This design was run with a modified .lib file in place of the original IHP SG13G2 PDK's. Gate delays, capacitances and power were changed (see the excerpt below), so these are not the results of the original IHP SG13G2. The PDK's .lef, .gds and wire RC files are unchanged.

File: config.mk
export PLATFORM = ihp-sg13g2
export DESIGN_NAME = axis_fft_ifft_8point
export DESIGN_NICKNAME = d
export VERILOG_FILES = /design/src/rtl/axis_fft_ifft_8point.sv
export SDC_FILE = /design/constraint.sdc
export NUM_CORES = 2
export LEC_CHECK = 0
export BUFFER_PORTS_ARGS = -buffer_cell sg13g2_buf_1
export CORE_ASPECT_RATIO = 1.4
export CORE_UTILIZATION = 55
export CTS_BUF_LIST = sg13g2_buf_8
export CTS_CLUSTER_DIAMETER = 60
export DETAILED_ROUTE_END_ITERATION = 8
export GPL_ROUTABILITY_DRIVEN = 0
export LIB_FILES = /design/modified/sg13g2_stdcell_typ_1p20V_25C.lib
export MAX_ROUTING_LAYER = Metal4
export PLACE_DENSITY = 0.75
export SETUP_SLACK_MARGIN = 0.5
export SYNTH_ARGS = -nofsm -noshare
export SYNTH_HDL_FRONTEND = slang
export SYNTH_SLANG_ARGS = --single-unit
File: constraint.sdc
create_clock -name s_axis_aclk -period 8.9 [get_ports s_axis_aclk]
set_input_delay 2.225 -clock s_axis_aclk [delete_from_list [all_inputs] [get_ports s_axis_aclk]]
set_output_delay 2.225 -clock s_axis_aclk [all_outputs]
set_load 0.01 [all_outputs]
File: src/rtl/axis_fft_ifft_8point.sv
// 8-point radix-2 DIT FFT/IFFT on AXI4-Stream: one full complex frame per beat,
// four register stages with a single shared enable driven by output backpressure.
module axis_fft_ifft_8point #(
  parameter int DATA_W    = 8,
  parameter int OUT_W     = 32,
  parameter int TWID_W    = 16,
  parameter int SCALE_INV = 1
) (
  input  logic                  s_axis_aclk,
  input  logic                  s_axis_areset,
  input  logic                  s_axis_tvalid,
  output logic                  s_axis_tready,
  input  logic [16*DATA_W-1:0]  s_axis_tdata,
  input  logic                  s_axis_tuser,
  input  logic                  s_axis_tlast,
  output logic                  m_axis_tvalid,
  input  logic                  m_axis_tready,
  output logic [16*OUT_W-1:0]   m_axis_tdata,
  output logic                  m_axis_tuser,
  output logic                  m_axis_tlast,
  output logic [31:0]           frame_count
);
  localparam int W1 = DATA_W + 1;
  localparam int W2 = DATA_W + 2;
  localparam int W3 = DATA_W + 4;
  localparam int PW = W2 + TWID_W + 2;
  localparam int TWC_I = int'(0.70710678 * (2.0 ** (TWID_W - 1)));
  localparam logic signed [TWID_W:0] TWC = TWC_I[TWID_W:0];

  logic ce;
  assign ce = m_axis_tready | ~m_axis_tvalid;
  assign s_axis_tready = ce;

  // (+/-a*C +/- b*C) at full width, then floor-shifted back to sample scale
  function automatic logic signed [W3-1:0] tw_prod(input logic signed [W2-1:0] a,
                                                   input logic signed [W2-1:0] b,
                                                   input logic neg_a, input logic neg_b);
    logic signed [PW-1:0] pa, pb, sum;
    pa = PW'(a) * PW'(TWC);
    pb = PW'(b) * PW'(TWC);
    if (neg_a) pa = -pa;
    if (neg_b) pb = -pb;
    sum = pa + pb;
    sum = sum >>> (TWID_W - 1);
    return sum[W3-1:0];
  endfunction

  function automatic logic signed [OUT_W-1:0] out_scale(input logic signed [W3-1:0] x,
                                                        input logic inv);
    logic signed [W3-1:0] y;
    y = (inv && SCALE_INV != 0) ? (x >>> 3) : x;
    return OUT_W'(y);
  endfunction

  logic signed [DATA_W-1:0] xr_p0 [8];
  logic signed [DATA_W-1:0] xi_p0 [8];
  logic                     vld_p0, inv_p0, last_p0;
  logic signed [W1-1:0]     ur_p1 [8];
  logic signed [W1-1:0]     ui_p1 [8];
  logic                     vld_p1, inv_p1, last_p1;
  logic signed [W2-1:0]     qr_p2 [8];
  logic signed [W2-1:0]     qi_p2 [8];
  logic                     vld_p2, inv_p2, last_p2;
  logic signed [W3-1:0]     wr [4];
  logic signed [W3-1:0]     wi [4];
  logic signed [OUT_W-1:0]  yr [8];
  logic signed [OUT_W-1:0]  yi [8];

  // S0: capture the input frame
  always_ff @(posedge s_axis_aclk or posedge s_axis_areset) begin
    if (s_axis_areset) begin
      vld_p0 <= 1'b0; inv_p0 <= 1'b0; last_p0 <= 1'b0;
      for (int n = 0; n < 8; n++) begin
        xr_p0[n] <= '0; xi_p0[n] <= '0;
      end
    end else if (ce) begin
      vld_p0  <= s_axis_tvalid;
      inv_p0  <= s_axis_tuser;
      last_p0 <= s_axis_tlast;
      for (int n = 0; n < 8; n++) begin
        xr_p0[n] <= s_axis_tdata[n*2*DATA_W + DATA_W +: DATA_W];
        xi_p0[n] <= s_axis_tdata[n*2*DATA_W +: DATA_W];
      end
    end
  end

  // S1: 2-point butterflies; group g pairs sample bitrev2(g) with bitrev2(g)+4
  always_ff @(posedge s_axis_aclk or posedge s_axis_areset) begin
    if (s_axis_areset) begin
      vld_p1 <= 1'b0; inv_p1 <= 1'b0; last_p1 <= 1'b0;
      for (int n = 0; n < 8; n++) begin
        ur_p1[n] <= '0; ui_p1[n] <= '0;
      end
    end else if (ce) begin
      vld_p1  <= vld_p0;
      inv_p1  <= inv_p0;
      last_p1 <= last_p0;
      for (int g = 0; g < 4; g++) begin
        ur_p1[2*g]   <= W1'(xr_p0[2*(g%2)+g/2]) + W1'(xr_p0[2*(g%2)+g/2+4]);
        ui_p1[2*g]   <= W1'(xi_p0[2*(g%2)+g/2]) + W1'(xi_p0[2*(g%2)+g/2+4]);
        ur_p1[2*g+1] <= W1'(xr_p0[2*(g%2)+g/2]) - W1'(xr_p0[2*(g%2)+g/2+4]);
        ui_p1[2*g+1] <= W1'(xi_p0[2*(g%2)+g/2]) - W1'(xi_p0[2*(g%2)+g/2+4]);
      end
    end
  end

  // S2: 4-point combine; slots 0..3 hold the even half, 4..7 the odd half
  always_ff @(posedge s_axis_aclk or posedge s_axis_areset) begin
    if (s_axis_areset) begin
      vld_p2 <= 1'b0; inv_p2 <= 1'b0; last_p2 <= 1'b0;
      for (int n = 0; n < 8; n++) begin
        qr_p2[n] <= '0; qi_p2[n] <= '0;
      end
    end else if (ce) begin
      vld_p2  <= vld_p1;
      inv_p2  <= inv_p1;
      last_p2 <= last_p1;
      for (int h = 0; h < 2; h++) begin
        qr_p2[4*h]   <= W2'(ur_p1[4*h]) + W2'(ur_p1[4*h+2]);
        qi_p2[4*h]   <= W2'(ui_p1[4*h]) + W2'(ui_p1[4*h+2]);
        qr_p2[4*h+2] <= W2'(ur_p1[4*h]) - W2'(ur_p1[4*h+2]);
        qi_p2[4*h+2] <= W2'(ui_p1[4*h]) - W2'(ui_p1[4*h+2]);
        qr_p2[4*h+1] <= inv_p1 ? W2'(ur_p1[4*h+1]) - W2'(ui_p1[4*h+3])
                               : W2'(ur_p1[4*h+1]) + W2'(ui_p1[4*h+3]);
        qi_p2[4*h+1] <= inv_p1 ? W2'(ui_p1[4*h+1]) + W2'(ur_p1[4*h+3])
                               : W2'(ui_p1[4*h+1]) - W2'(ur_p1[4*h+3]);
        qr_p2[4*h+3] <= inv_p1 ? W2'(ur_p1[4*h+1]) + W2'(ui_p1[4*h+3])
                               : W2'(ur_p1[4*h+1]) - W2'(ui_p1[4*h+3]);
        qi_p2[4*h+3] <= inv_p1 ? W2'(ui_p1[4*h+1]) - W2'(ur_p1[4*h+3])
                               : W2'(ui_p1[4*h+1]) + W2'(ur_p1[4*h+3]);
      end
    end
  end

  // Odd half times W8^k (conjugated for inverse); k=2 is an exact swap/negate
  always_comb begin
    wr[0] = W3'(qr_p2[4]);
    wi[0] = W3'(qi_p2[4]);
    wr[1] = tw_prod(qr_p2[5], qi_p2[5], 1'b0, inv_p2);
    wi[1] = tw_prod(qr_p2[5], qi_p2[5], ~inv_p2, 1'b0);
    wr[2] = inv_p2 ? -W3'(qi_p2[6]) : W3'(qi_p2[6]);
    wi[2] = inv_p2 ? W3'(qr_p2[6]) : -W3'(qr_p2[6]);
    wr[3] = tw_prod(qr_p2[7], qi_p2[7], 1'b1, inv_p2);
    wi[3] = tw_prod(qr_p2[7], qi_p2[7], ~inv_p2, 1'b1);
    for (int k = 0; k < 4; k++) begin
      yr[k]   = out_scale(W3'(qr_p2[k]) + wr[k], inv_p2);
      yi[k]   = out_scale(W3'(qi_p2[k]) + wi[k], inv_p2);
      yr[k+4] = out_scale(W3'(qr_p2[k]) - wr[k], inv_p2);
      yi[k+4] = out_scale(W3'(qi_p2[k]) - wi[k], inv_p2);
    end
  end

  // S3: output register
  always_ff @(posedge s_axis_aclk or posedge s_axis_areset) begin
    if (s_axis_areset) begin
      m_axis_tvalid <= 1'b0;
      m_axis_tuser  <= 1'b0;
      m_axis_tlast  <= 1'b0;
      m_axis_tdata  <= '0;
    end else if (ce) begin
      m_axis_tvalid <= vld_p2;
      m_axis_tuser  <= inv_p2;
      m_axis_tlast  <= last_p2;
      for (int k = 0; k < 8; k++) begin
        m_axis_tdata[k*2*OUT_W + OUT_W +: OUT_W] <= yr[k];
        m_axis_tdata[k*2*OUT_W +: OUT_W]         <= yi[k];
      end
    end
  end

  always_ff @(posedge s_axis_aclk or posedge s_axis_areset) begin
    if (s_axis_areset)
      frame_count <= 32'd0;
    else if (m_axis_tvalid && m_axis_tready)
      frame_count <= frame_count + 32'd1;
  end

endmodule

File: ihp-sg13g2_excerpts/config.mk
# Excerpt of ihp-sg13g2/config.mk
# A value set with ?= is a default, which the design's own settings replace.
export DONT_USE_CELLS += \
sg13g2_lgcp_1 \
sg13g2_sighold \
sg13g2_slgcp_1 \
sg13g2_dfrbp_2
export MIN_ROUTING_LAYER    ?= Metal2
export MAX_ROUTING_LAYER    ?= Metal5
File: ihp-sg13g2_excerpts/tech.lef
# Excerpt of ihp-sg13g2/lef/sg13g2_tech.lef
LAYER Metal1
  TYPE ROUTING ;
  DIRECTION HORIZONTAL ;
  PITCH 0.42 ;
  WIDTH 0.16 ;
END Metal1
LAYER Metal2
  TYPE ROUTING ;
  DIRECTION VERTICAL ;
  PITCH 0.48 ;
  WIDTH 0.20 ;
END Metal2
LAYER Metal3
  TYPE ROUTING ;
  DIRECTION HORIZONTAL ;
  PITCH 0.42 ;
  WIDTH 0.20 ;
END Metal3
LAYER Metal4
  TYPE ROUTING ;
  DIRECTION VERTICAL ;
  PITCH 0.48 ;
  WIDTH 0.20 ;
END Metal4
LAYER Metal5
  TYPE ROUTING ;
  DIRECTION HORIZONTAL ;
  PITCH 0.42 ;
  WIDTH 0.20 ;
END Metal5
# Excerpt of ihp-sg13g2/lef/sg13g2_stdcell.lef
SITE CoreSite
  CLASS CORE ;
  SIZE 0.48 BY 3.78 ;
END CoreSite
File: ihp-sg13g2_excerpts/setRC.tcl
# Excerpt of ihp-sg13g2/setRC.tcl
# kohm/um and pF/um, for estimates until the routed wires are extracted.
set_layer_rc -layer Metal2 -resistance 2.53519E-03 -capacitance 1.69121E-04
set_layer_rc -layer Metal3 -resistance 1.54329E-03 -capacitance 1.82832E-04
set_layer_rc -layer Metal4 -resistance 6.31424E-04 -capacitance 1.66454E-04
set_layer_rc -layer Metal5 -resistance 6.84051E-04 -capacitance 8.57431E-05
set_wire_rc -signal -resistance 2.07259E-03 -capacitance 1.73072E-04
set_wire_rc -clock -resistance 2.48603E-03 -capacitance 1.44812E-04
File: ihp-sg13g2_excerpts/modified/cells.lib
/* modified .lib (not the original values) */
/* Excerpt of the modified library that the flow read. It holds, for a selection of cell families,
   the type with the most instances after synthesis. Some cells of the worst setup path after layout
   are included. Some of that path's arcs have their delay table, with only the index points near
   the path's slews and loads. Where several tables fit an arc's edges, the slowest sets its delay;
   tables that set no delay on this path are left out. Further tables are examples, with their first
   few index points only. Other cells, attributes and tables are omitted. */
/* /design/modified/sg13g2_stdcell_typ_1p20V_25C.lib (modified) */
library (sg13g2_stdcell_typ_1p20V_25C) {
  delay_model : table_lookup;
  capacitive_load_unit (1,pf);
  leakage_power_unit : "1pW";
  time_unit : "1ns";
  voltage_unit : "1V";
  input_threshold_pct_fall : 50;
  input_threshold_pct_rise : 50;
  nom_voltage : 1.2;
  output_threshold_pct_fall : 50;
  output_threshold_pct_rise : 50;
  slew_lower_threshold_pct_fall : 20;
  slew_lower_threshold_pct_rise : 20;
  slew_upper_threshold_pct_fall : 80;
  slew_upper_threshold_pct_rise : 80;
  power_lut_template (POWER_7x7ds1) {
    variable_1 : input_transition_time;
    variable_2 : total_output_net_capacitance;
  }
  lu_table_template (TIMING_DELAY_7x7ds1) {
    variable_1 : input_net_transition;
    variable_2 : total_output_net_capacitance;
  }
  power_lut_template (passive_POWER_7x1ds1) {
    variable_1 : input_transition_time;
  }
  cell (sg13g2_a21oi_1) {
    area : 9.072;
    cell_leakage_power : 87.0025;
    pin (Y) {
      direction : "output";
      function : "!((A1*A2)+B1)";
    }
    pin (A1) {
      direction : "input";
      capacitance : 0.00195905;
    }
    pin (A2) {
      direction : "input";
      capacitance : 0.00198217;
    }
    pin (B1) {
      direction : "input";
      capacitance : 0.00187089;
    }
  }
  cell (sg13g2_a21oi_2) {
    area : 14.5152;
    pin (Y) {
      direction : "output";
      function : "!((A1*A2)+B1)";
      timing () {
        related_pin : "A2";
        timing_sense : negative_unate;
        timing_type : combinational;
        cell_fall (TIMING_DELAY_7x7ds1) {
          index_1 ("0.174, 0.3294");
          index_2 ("0.001, 0.0468, 0.078");
          values ( \
            "0.080572, 0.193049, 0.255661", \
            "0.1035, 0.242609, 0.312484" \
          );
        }
      }
    }
    pin (A1) {
      direction : "input";
      capacitance : 0.00377848;
    }
    pin (A2) {
      direction : "input";
      capacitance : 0.00395218;
    }
    pin (B1) {
      direction : "input";
      capacitance : 0.00366607;
    }
  }
  cell (sg13g2_and2_1) {
    area : 9.072;
    cell_leakage_power : 64.6767;
    pin (X) {
      direction : "output";
      function : "(A*B)";
      timing () {
        related_pin : "A";
        timing_sense : positive_unate;
        timing_type : combinational;
        cell_fall (TIMING_DELAY_7x7ds1) {
          index_1 ("0.174, 0.3294");
          index_2 ("0.001, 0.0234, 0.039");
          values ( \
            "0.0964421, 0.147697, 0.178384", \
            "0.121944, 0.176382, 0.20705" \
          );
        }
      }
    }
    pin (A) {
      direction : "input";
      capacitance : 0.00170352;
    }
    pin (B) {
      direction : "input";
      capacitance : 0.0016992;
    }
  }
  cell (sg13g2_buf_1) {
    area : 7.2576;
    cell_leakage_power : 67.2934;
    pin (X) {
      direction : "output";
      function : "A";
      timing () {
        related_pin : "A";
        timing_sense : positive_unate;
        timing_type : combinational;
        cell_rise (TIMING_DELAY_7x7ds1) {
          index_1 ("0.0186, 0.0966, 0.174, 0.3294");
          index_2 ("0.001, 0.0234, 0.039, 0.0648, 0.108, 0.18");
          values ( \
            "0.052683, 0.122234, 0.168424, 0.244668, 0.372027, 0.584291", \
            "0.0879528, 0.158182, 0.204448, 0.280571, 0.408125, 0.620287", \
            "0.110015, 0.181026, 0.227204, 0.303456, 0.430839, 0.643321", \
            "0.140882, 0.214866, 0.260957, 0.336865, 0.464099, 0.676375" \
          );
        }
      }
      internal_power () {
        related_pin : "A";
        rise_power (POWER_7x7ds1) {
          index_1 ("0.0186, 0.0966");
          index_2 ("0.001, 0.0234");
          values ( \
            "0.0049144, 0.005267", \
            "0.00468102, 0.00497003" \
          );
        }
      }
    }
    pin (A) {
      direction : "input";
      capacitance : 0.00208232;
    }
  }
  cell (sg13g2_dfrbpq_1) {
    area : 48.9888;
    cell_leakage_power : 265.468;
    pin (Q) {
      direction : "output";
      function : "IQ";
      timing () {
        related_pin : "CLK";
        timing_sense : non_unate;
        timing_type : rising_edge;
        cell_rise (TIMING_DELAY_7x7ds1) {
          index_1 ("0.0186, 0.0966, 0.174");
          index_2 ("0.001, 0.0234");
          values ( \
            "0.17038, 0.241496", \
            "0.211332, 0.283075", \
            "0.239312, 0.310923" \
          );
        }
      }
    }
    pin (CLK) {
      direction : "input";
      capacitance : 0.00191108;
      internal_power () {
        rise_power (passive_POWER_7x1ds1) {
          index_1 ("0.0186, 0.0966");
          values ( \
            "0.0118201, 0.0114067" \
          );
        }
      }
    }
    pin (D) {
      direction : "input";
      capacitance : 0.000979538;
    }
    pin (RESET_B) {
      direction : "input";
      capacitance : 0.0035098;
    }
    ff (IQ,IQN) {
      clear : "RESET_B'";
      clocked_on : "CLK";
      next_state : "D";
    }
  }
  cell (sg13g2_inv_1) {
    area : 5.4432;
    cell_leakage_power : 32.1316;
    pin (Y) {
      direction : "output";
      function : "!(A)";
      timing () {
        related_pin : "A";
        timing_sense : negative_unate;
        timing_type : combinational;
        cell_rise (TIMING_DELAY_7x7ds1) {
          index_1 ("0.0186, 0.0966, 0.174");
          index_2 ("0.001, 0.0234");
          values ( \
            "0.0180969, 0.0747093", \
            "0.0350534, 0.112094", \
            "0.0435242, 0.141706" \
          );
        }
      }
    }
    pin (A) {
      direction : "input";
      capacitance : 0.00203589;
    }
  }
  cell (sg13g2_mux2_1) {
    area : 18.144;
    cell_leakage_power : 108.389;
    pin (X) {
      direction : "output";
      function : "(!S*A0)+(S*A1)";
      timing () {
        related_pin : "A1";
        timing_sense : positive_unate;
        timing_type : combinational;
        cell_fall (TIMING_DELAY_7x7ds1) {
          index_1 ("0.0186, 0.0966");
          index_2 ("0.001, 0.0234, 0.039");
          values ( \
            "0.090204, 0.159744, 0.194635", \
            "0.119668, 0.190126, 0.225199" \
          );
        }
      }
    }
    pin (A0) {
      direction : "input";
      capacitance : 0.00214102;
    }
    pin (A1) {
      direction : "input";
      capacitance : 0.00222115;
    }
    pin (S) {
      direction : "input";
      capacitance : 0.00388874;
    }
  }
  cell (sg13g2_nand2_1) {
    area : 7.2576;
    cell_leakage_power : 43.8726;
    pin (Y) {
      direction : "output";
      function : "!(A*B)";
    }
    pin (A) {
      direction : "input";
      capacitance : 0.00207787;
    }
    pin (B) {
      direction : "input";
      capacitance : 0.00214425;
    }
  }
  cell (sg13g2_nand4_1) {
    area : 10.8864;
    pin (Y) {
      direction : "output";
      function : "!(A*B*C*D)";
      timing () {
        related_pin : "B";
        timing_sense : negative_unate;
        timing_type : combinational;
        cell_fall (TIMING_DELAY_7x7ds1) {
          index_1 ("0.0966, 0.174, 0.3294");
          index_2 ("0.001, 0.0234, 0.039");
          values ( \
            "0.104873, 0.303723, 0.436492", \
            "0.124779, 0.336523, 0.470268", \
            "0.153541, 0.396174, 0.535502" \
          );
        }
      }
    }
    pin (A) {
      direction : "input";
      capacitance : 0.00206714;
    }
    pin (B) {
      direction : "input";
      capacitance : 0.00216744;
    }
    pin (C) {
      direction : "input";
      capacitance : 0.00218093;
    }
    pin (D) {
      direction : "input";
      capacitance : 0.00215952;
    }
  }
  cell (sg13g2_nor2_1) {
    area : 7.2576;
    cell_leakage_power : 63.8511;
    pin (Y) {
      direction : "output";
      function : "!(A+B)";
    }
    pin (A) {
      direction : "input";
      capacitance : 0.00294946;
    }
    pin (B) {
      direction : "input";
      capacitance : 0.00283149;
    }
  }
  cell (sg13g2_nor2_2) {
    area : 10.8864;
    pin (Y) {
      direction : "output";
      function : "!(A+B)";
      timing () {
        related_pin : "B";
        timing_sense : negative_unate;
        timing_type : combinational;
        cell_fall (TIMING_DELAY_7x7ds1) {
          index_1 ("0.0966, 0.174, 0.3294");
          index_2 ("0.001, 0.0234");
          values ( \
            "0.0339973, 0.0766038", \
            "0.042752, 0.0993203", \
            "0.0533086, 0.132312" \
          );
        }
      }
    }
    pin (A) {
      direction : "input";
      capacitance : 0.00562922;
    }
    pin (B) {
      direction : "input";
      capacitance : 0.00543619;
    }
  }
  cell (sg13g2_o21ai_1) {
    area : 9.072;
    cell_leakage_power : 54.4552;
    pin (Y) {
      direction : "output";
      function : "!((A1+A2)*B1)";
      timing () {
        related_pin : "A2";
        timing_sense : negative_unate;
        timing_type : combinational;
        cell_rise (TIMING_DELAY_7x7ds1) {
          index_1 ("0.0186, 0.0966, 0.174");
          index_2 ("0.001, 0.0234, 0.039");
          values ( \
            "0.0567293, 0.209873, 0.314024", \
            "0.0852605, 0.244432, 0.348925", \
            "0.105286, 0.278191, 0.383108" \
          );
        }
      }
    }
    pin (A1) {
      direction : "input";
      capacitance : 0.00246123;
    }
    pin (A2) {
      direction : "input";
      capacitance : 0.00243864;
    }
    pin (B1) {
      direction : "input";
      capacitance : 0.00234303;
    }
  }
  cell (sg13g2_or2_1) {
    area : 9.072;
    cell_leakage_power : 51.7028;
    pin (X) {
      direction : "output";
      function : "(A+B)";
      timing () {
        related_pin : "A";
        timing_sense : positive_unate;
        timing_type : combinational;
        cell_rise (TIMING_DELAY_7x7ds1) {
          index_1 ("0.0186, 0.0966, 0.174");
          index_2 ("0.001, 0.0234");
          values ( \
            "0.0535484, 0.116224", \
            "0.0888539, 0.152027", \
            "0.111622, 0.175621" \
          );
        }
      }
    }
    pin (A) {
      direction : "input";
      capacitance : 0.00167875;
    }
    pin (B) {
      direction : "input";
      capacitance : 0.00156204;
    }
  }
  cell (sg13g2_xnor2_1) {
    area : 14.5152;
    cell_leakage_power : 101.279;
    pin (Y) {
      direction : "output";
      function : "!(A^B)";
      internal_power () {
        related_pin : "B";
        rise_power (POWER_7x7ds1) {
          index_1 ("0.0186, 0.0966, 0.174");
          index_2 ("0.001, 0.0234, 0.039");
          values ( \
            "0.00898877, 0.00895141, 0.00874748", \
            "0.00860774, 0.00878589, 0.0087426", \
            "0.00861405, 0.00880164, 0.0087395" \
          );
        }
      }
    }
    pin (A) {
      direction : "input";
      capacitance : 0.00421634;
    }
    pin (B) {
      direction : "input";
      capacitance : 0.00381623;
    }
  }
  cell (sg13g2_xor2_1) {
    area : 14.5152;
    pin (X) {
      direction : "output";
      function : "(A^B)";
      timing () {
        related_pin : "B";
        timing_sense : positive_unate;
        timing_type : combinational;
        when : "!A";
        cell_fall (TIMING_DELAY_7x7ds1) {
          index_1 ("0.0186, 0.0966, 0.174");
          index_2 ("0.001, 0.0234, 0.039");
          values ( \
            "0.0696295, 0.122013, 0.152278", \
            "0.0964731, 0.150099, 0.180622", \
            "0.114752, 0.169728, 0.200617" \
          );
        }
      }
    }
    pin (A) {
      direction : "input";
      capacitance : 0.00430895;
    }
    pin (B) {
      direction : "input";
      capacitance : 0.00385171;
    }
  }
}
Results with the modified .lib:
# Yosys cells after proc, flatten, opt, wreduce, memory -nomap -nowiden
# Index checks and enable logic that the tools add are counted.
[classes]
bitwise_logic = 2
add_sub_neg = 59
muxes = 30
n_mul = 4
reduce_logical = 1
[ops]
columns = ["cell", "count"]
rows = [
  ["two-way mux 11 bit", 12],
  ["two-way mux 10 bit", 12],
  ["two-way mux 27 bit", 4],
  ["negator 26 -> 27 bit", 4],
  ["multiplier 10 x 15 -> 25 bit (second input constant)", 4],
  ["adder 9 x 9 -> 10 bit", 8],
  ["subtractor 9 x 9 -> 10 bit", 8],
  ["adder 10 x 12 -> 12 bit", 6],
  ["adder 8 x 8 -> 9 bit", 8],
  ["subtractor 10 x 12 -> 12 bit", 6],
  ["subtractor 8 x 8 -> 9 bit", 8],
  ["adder 27 bit", 2],
  ["adder 32 x 1 -> 32 bit (second input constant)", 1],
  ["adder 26 x 27 -> 27 bit", 1],
  ["adder 27 x 26 -> 27 bit", 1],
  ["two-way mux 12 bit", 2],
  ["negator 10 -> 12 bit", 2],
  ["adder 10 x 10 -> 11 bit", 2],
  ["subtractor 10 x 10 -> 11 bit", 2],
  ["logical AND 1 bit", 1],
  ["NOT 1 bit", 1],
  ["OR 1 bit", 1],
]
[word_totals]
inputBits = 134
out_inout_bits = 548
wordCells = 158
reg_bits = 968

# Depth between registers and ports, before layout
[depth]
ltp_word = 6
depth_mapped = 49
mapped_depth_nobuf = 29

# Least setup slack after synthesis
# OpenSTA, ideal clock, no wires.
[synth_path]
path_type = "input-to-reg"
start = "in m_axis_tready"
end = "reg frame_count[31]"
path_buffers = 15
setup_ns = 0.131
cell_stages = 37
arrival_ns = 5.315
setup_slack_ns = 3.454
t_required_ns = 8.769
path_cell_list = "buf_1 > nand4_1 > nor2_1 > and2_1 > buf_1 > nand3_1 > nor2_1 > and2_1 > buf_1 > and2_1 > buf_1 > and3_1 > buf_1 > nand3_1 > nor2_1 > and2_1 > buf_1 > and3_1 > buf_1 > and2_1 > buf_1 > and3_1 > buf_1 > and2_1 > buf_1 > and3_1 > buf_1 > and2_1 > buf_1 > and3_1 > buf_1 > and2_1 > buf_1 > and3_1 > buf_1 > nand3_1 > xnor2_1"
[synth_rtl]
columns = ["item", "line", "source"]
rows = [
  ["from (decl)", "17", "input logic m_axis_tready,"],
  ["to (signal assigned)", "175", "frame_count <= frame_count + 32'd1;"],
  ["to (decl)", "21", "output logic [31:0] frame_count"],
]

# Final worst setup path
[layout_path]
start = "reg qi_p2[25] (netlist bit)"
end = "reg m_axis_tdata[102]"
[layout_between]
elab_chain_len = 6
[layout_rtl]
columns = ["item", "line", "source"]
rows = [
  ["from (decl)", "62", "logic signed [W2-1:0] qi_p2 [8];"],
  ["from (signal, indexed assignment)", "120", "qi_p2[4*h] <= W2'(ui_p1[4*h]) + W2'(ui_p1[4*h+2]);"],
  ["from (signal, indexed assignment)", "122", "qi_p2[4*h+2] <= W2'(ui_p1[4*h]) - W2'(ui_p1[4*h+2]);"],
  ["from (signal, indexed assignment)", "125", "qi_p2[4*h+1] <= inv_p1 ? W2'(ui_p1[4*h+1]) + W2'(ur_p1[4*h+3])"],
  ["multiplier 10 x 15 -> 25 bit *", "40", "pb = PW'(b) * PW'(TWC);"],
  ["negator 26 -> 27 bit", "42", "if (neg_b) pb = -pb;"],
  ["two-way mux 27 bit *", "42", ""],
  ["adder 26 x 27 -> 27 bit *", "43", "sum = pa + pb;"],
  ["adder 10 x 12 -> 12 bit *", "146", "yr[k] = out_scale(W3'(qr_p2[k]) + wr[k], inv_p2);"],
  ["two-way mux 11 bit *", "51", "y = (inv && SCALE_INV != 0) ? (x >>> 3) : x;"],
  ["to (signal, indexed assignment)", "165", "m_axis_tdata[k*2*OUT_W + OUT_W +: OUT_W] <= yr[k];"],
  ["to (signal, indexed assignment)", "166", "m_axis_tdata[k*2*OUT_W +: OUT_W] <= yi[k];"],
  ["to (decl)", "18", "output logic [16*OUT_W-1:0] m_axis_tdata,"],
]
# Mark *: on every way between the ends. The rest lies on a longest branch, timed or not.
# A chain may end at the register's enable or synchronous reset.

# Cells and area after synthesis, for the excerpt's cell types
[synth_cell_usage]
columns = ["lib_cell", "count", "total_area_um2"]
rows = [
  ["buf_1", 1461, 10603.4],
  ["nor2_1", 976, 7083.4],
  ["a21oi_1", 903, 8192.0],
  ["nand2_1", 884, 6415.7],
  ["o21ai_1", 876, 7947.1],
  ["xnor2_1", 774, 11234.8],
  ["dfrbpq_1", 644, 31548.8],
  ["mux2_1", 335, 6078.2],
  ["xor2_1", 266, 3861.0],
  ["inv_1", 263, 1431.6],
  ["and2_1", 147, 1333.6],
  ["or2_1", 89, 807.4],
  ["nand4_1", 55, 598.8],
  ["a21oi_2", 15, 217.7],
  ["nor2_2", 10, 108.9],
  ["types not in the excerpt (27)", 1960, 23033.4],
  ["total", 9658, 120495.7],
]

# Slew, load and delay along the final worst setup path
# Loads are pin plus wire capacitance. Wire resistance can move a delay away from a plain table lookup.
[layout_launch]
path_type = "reg-to-reg"
launch_clk_at_ns = 0.4327
[layout_path_arcs]
columns = ["lib_cell", "arc", "edge_in_out", "wire_delay_in_ns", "in_slew_ns", "fanout", "load_pF", "cell_delay_ns"]
rows = [
  ["dfrbpq_1", "CLK->Q", "rise->rise", 0.0000, 0.0313, 2, 0.0073, 0.1972],
  ["buf_1", "A->X", "rise->rise", 0.0000, 0.0436, 8, 0.0718, 0.2742],
  ["buf_1", "A->X", "rise->rise", 0.0036, 0.3136, 6, 0.0307, 0.2327],
  ["buf_1", "A->X", "rise->rise", 0.0003, 0.1401, 7, 0.0310, 0.1932],
  ["buf_1", "A->X", "rise->rise", 0.0007, 0.1406, 8, 0.0346, 0.2041],
  ["o21ai_1", "A1->Y", "rise->fall", 0.0002, 0.1556, 1, 0.0030, 0.0933],
  ["a221oi_1", "B1->Y", "fall->rise", 0.0000, 0.0512, 4, 0.0306, 0.3459],
  ["mux2_1", "S->X", "rise->fall", 0.0007, 0.4025, 3, 0.0116, 0.2469],
  ["o21ai_1", "A1->Y", "fall->rise", 0.0000, 0.0550, 2, 0.0103, 0.1415],
  ["nand4_1", "B->Y", "rise->fall", 0.0002, 0.1302, 5, 0.0166, 0.2559],
  ["and2_1", "A->X", "fall->fall", 0.0001, 0.2366, 6, 0.0232, 0.1587],
  ["a22oi_1", "A1->Y", "fall->rise", 0.0001, 0.0708, 2, 0.0095, 0.1154],
  ["[8 not listed]", "--", "--", "--", "--", "--", "--", "--"],
  ["nor2_2", "B->Y", "rise->fall", 0.0002, 0.1797, 3, 0.0130, 0.0739],
  ["a21oi_1", "A2->Y", "fall->rise", 0.0001, 0.0507, 3, 0.0135, 0.1310],
  ["nor3_1", "B->Y", "rise->fall", 0.0002, 0.1274, 1, 0.0036, 0.0622],
  ["o21ai_1", "A2->Y", "fall->rise", 0.0000, 0.0387, 3, 0.0187, 0.1864],
  ["a21oi_2", "A2->Y", "rise->fall", 0.0004, 0.2103, 3, 0.0134, 0.1180],
  ["o21ai_1", "A1->Y", "fall->rise", 0.0002, 0.0714, 4, 0.0152, 0.1818],
  ["a221oi_1", "C1->Y", "rise->fall", 0.0002, 0.1747, 2, 0.0078, 0.0862],
  ["o21ai_1", "A1->Y", "fall->rise", 0.0001, 0.1060, 5, 0.0221, 0.2425],
  ["nand2_1", "B->Y", "rise->fall", 0.0002, 0.2388, 4, 0.0136, 0.1706],
  ["xor2_1", "B->X", "fall->fall", 0.0001, 0.1228, 1, 0.0032, 0.1081],
  ["mux2_1", "A1->X", "fall->fall", 0.0000, 0.0495, 1, 0.0027, 0.1072],
  ["mux2_1", "A1->X", "fall->fall", 0.0000, 0.0331, 1, 0.0016, 0.0974],
]
[layout_capture]
arrival_ns = 6.1974
t_required_ns = 9.1948
setup_slack_ns = 2.9974

Results with the modified .lib:
==> results.sh <==
export IMPL_synth_nets=9792
export IMPL_vias=63600
export IMPL_fillers=12800
export IMPL_cts_htree_levels=4
export IMPL_globalRouteOverflowTotal=0
export IMPL_fin_worst_skew_ns=0.0273
export IMPL_die_w_microns=431
export IMPL_cp_data_required_time_ns=9.19
export IMPL_drv_cap=0
export IMPL_start_util=0.553
export IMPL_clockRootBuffer="buf_8"
export IMPL_die_area_sq_um=254000
export IMPL_antenna_found_initial=0
export IMPL_startpoint_type="register"
export IMPL_crit_path_frequent_cell="o21ai_1"
export IMPL_timing_final_crit_share=0.663
export IMPL_final_cells=9224
export IMPL_seq_area_frac_synth=0.262
export IMPL_grt_start_max_net_pins=17
export IMPL_synth_seq_cells=644
export IMPL_r2r_cells=31
export IMPL_min_period_ns=5.90
export IMPL_syn_inst=9658
export IMPL_clk_pin_slew_ns=0.03
export IMPL_synth_top_area_frac=0.262
export IMPL_clock_latency_ns=0.44
export IMPL_fmax_mhz=169
export IMPL_port_buffers=681
export IMPL_area_delta_synth_final_pct=-3.76
export IMPL_rsz0062_at_grt="no"
export IMPL_grt_pass1_vias=58300
export IMPL_ys_warn_count=1
export IMPL_slowest_delay_ns=0.36
export IMPL_nNetsFinal=9333
export IMPL_slew_headroom=0.755
export IMPL_finalInstanceArea_sq_um=116000
export IMPL_cpMaxStageDelayCell="nand4_1"
export IMPL_synth_area_leader_cell="dfrbpq_1"
export IMPL_end_kind="register"
export IMPL_dp_cells=9092
export IMPL_grt_pass1_wl_mm=421
export IMPL_antenna_left=0
export IMPL_cts_setup_buffers=0
export IMPL_worst_slew_pin_slew_ns=0.615
export IMPL_crit_fanout=8
export IMPL_cts_tree="done"
export IMPL_synth_cell_types=42
export IMPL_holdBufCountCts=0
export IMPL_track_usage=0.192
export IMPL_via_per_inst=6.90
export IMPL_yosysMostFrequentCell="buf_1"
export IMPL_status="complete, but fails checks"
export IMPL_hpwl_mm=239
export IMPL_arrival_ns=6.20
export IMPL_slew_viol_final=0
export IMPL_cts_resized=0
export IMPL_worst_r2r_setup_slack_ns=3.00
export IMPL_violations="max-fanout violations"
export IMPL_hold_viol=0
export IMPL_clockBufferDepth=3
export IMPL_cts_inserted_buffers=105
export IMPL_synth_commonest_cells="buf_1 (1461), nor2_1 (976), a21oi_1 (903)"
export IMPL_avgRoutedWirePerCell_microns=30.8
export IMPL_fp_coreArea_sq_um=218000
export IMPL_die_h_microns=589
export IMPL_ys_flop_type="dfrbpq_1"
export IMPL_setup_viol=0
export IMPL_hp_class="reg2reg"
export IMPL_drt_pass1_iter_count=6
export IMPL_ys_top_cells_by_area="dfrbpq_1 (26%), xnor2_1 (9.3%), buf_1 (8.8%), a21oi_1 (6.8%), o21ai_1 (6.6%)"
export IMPL_drive_above_1_share=0.0204
export IMPL_rows=146
export IMPL_dpl_cell_area_sq_um=113000
export IMPL_drv_fanout=1
export IMPL_taps=0
export IMPL_drc=0
export IMPL_drt_iter0_drc=6025
export IMPL_holdPathStages=1
export IMPL_synth_area_sq_um=121000
export IMPL_io_pins=682
export IMPL_clock_sinks=644
export IMPL_synth_area_per_cell_sq_um=12.5
export IMPL_antennaDiodeCount=0
export IMPL_worstSetupPathType="reg2reg"
export IMPL_tns_ns=0
export IMPL_wirelength_mm=284
## critical path, delay by kind of cell (launching register included)
kind	cells	cell delay, ns
AO/OA/AOI/OAI	12	1.95
XOR/XNOR	2	0.27
flip-flops	1	0.20
AND/OR/NAND/NOR	9	1.76
multiplexers	3	0.46
buffers and inverters	5	1.12
## cells in the final DEF (no fill, tap or decap), drive strengths merged, types with 236 or more instances in the layout
master and count:
a21oi 918, xnor2 774, inv 289, buf 1519
o21ai 876, xor2 266, nand2 891, dfrbpq 644
nor2 986, a21o 236, mux2 335
## area by class of cell
cell class / count / area, sq um / share of cell area
clock buffer: 114 / 2690 / 0.0232
clock inverter: 18 / 180 / 0.00155
inverter: 271 / 1500 / 0.0129
multi-input combinational: 6772 / 69900 / 0.602
sequential: 644 / 31500 / 0.272
timing repair buffer: 1405 / 10200 / 0.0879
## cell families after synthesis
logic type / Yosys count / synth area share
and+or+nand+nor: 3065 / 0.212
AOI/OAI and AO/OA: 2332 / 0.192
buffers and inverters: 2242 / 0.158
xor gates and xnor gates: 1040 / 0.125
DFF: 644 / 0.262
muxes: 335 / 0.0504
## state kept, by name (all words and copies together), names as in the netlist, 32 cells and up
| register | flops |
|---|---|
| xi_p0 | 64 |
| qi_p2 | 76 |
| ur_p1 | 68 |
| frame_count | 32 |
| m_axis_tdata | 184 |
| xr_p0 | 64 |
| qr_p2 | 76 |
| ui_p1 | 68 |
## worst paths after layout
kind / from / to
worst max-delay path: qi_p2[25]$_DFFE_PP0P_ / m_axis_tdata[102]$_DFFE_PP0P_
worst min-delay path: frame_count[31]$_DFFE_PP0P_ / frame_count[31]$_DFFE_PP0P_
worst max register to register: qi_p2[25]$_DFFE_PP0P_ / m_axis_tdata[102]$_DFFE_PP0P_
worst min register to register: frame_count[31]$_DFFE_PP0P_ / frame_count[31]$_DFFE_PP0P_
max in group asynchronous: s_axis_areset / ui_p1[11]$_DFFE_PP0P_
min in group asynchronous: s_axis_areset / m_axis_tdata[35]$_DFFE_PP0P_
## layer usage
layer | wire length [microns] | global-route usage
Metal5 | 0 | -
Metal4 | 31700 | 0.0234
Metal3 | 111000 | 0.193
Metal2 | 142000 | 0.361
## stage by stage
step                      utilization  hold slack [ns]  setup slack [ns]
after floorplan                     -            0.270              3.08
after global placement          0.519            0.271              3.54
final                           0.532            0.283              3.00
after detailed placement        0.519            0.280              3.29
after global routing            0.532            0.301              2.57
after CTS                       0.532            0.292              3.30
Power is left out: the tool's default activity adds up to more than one toggle a clock period on the data nets, which glitch-free logic cannot reach.
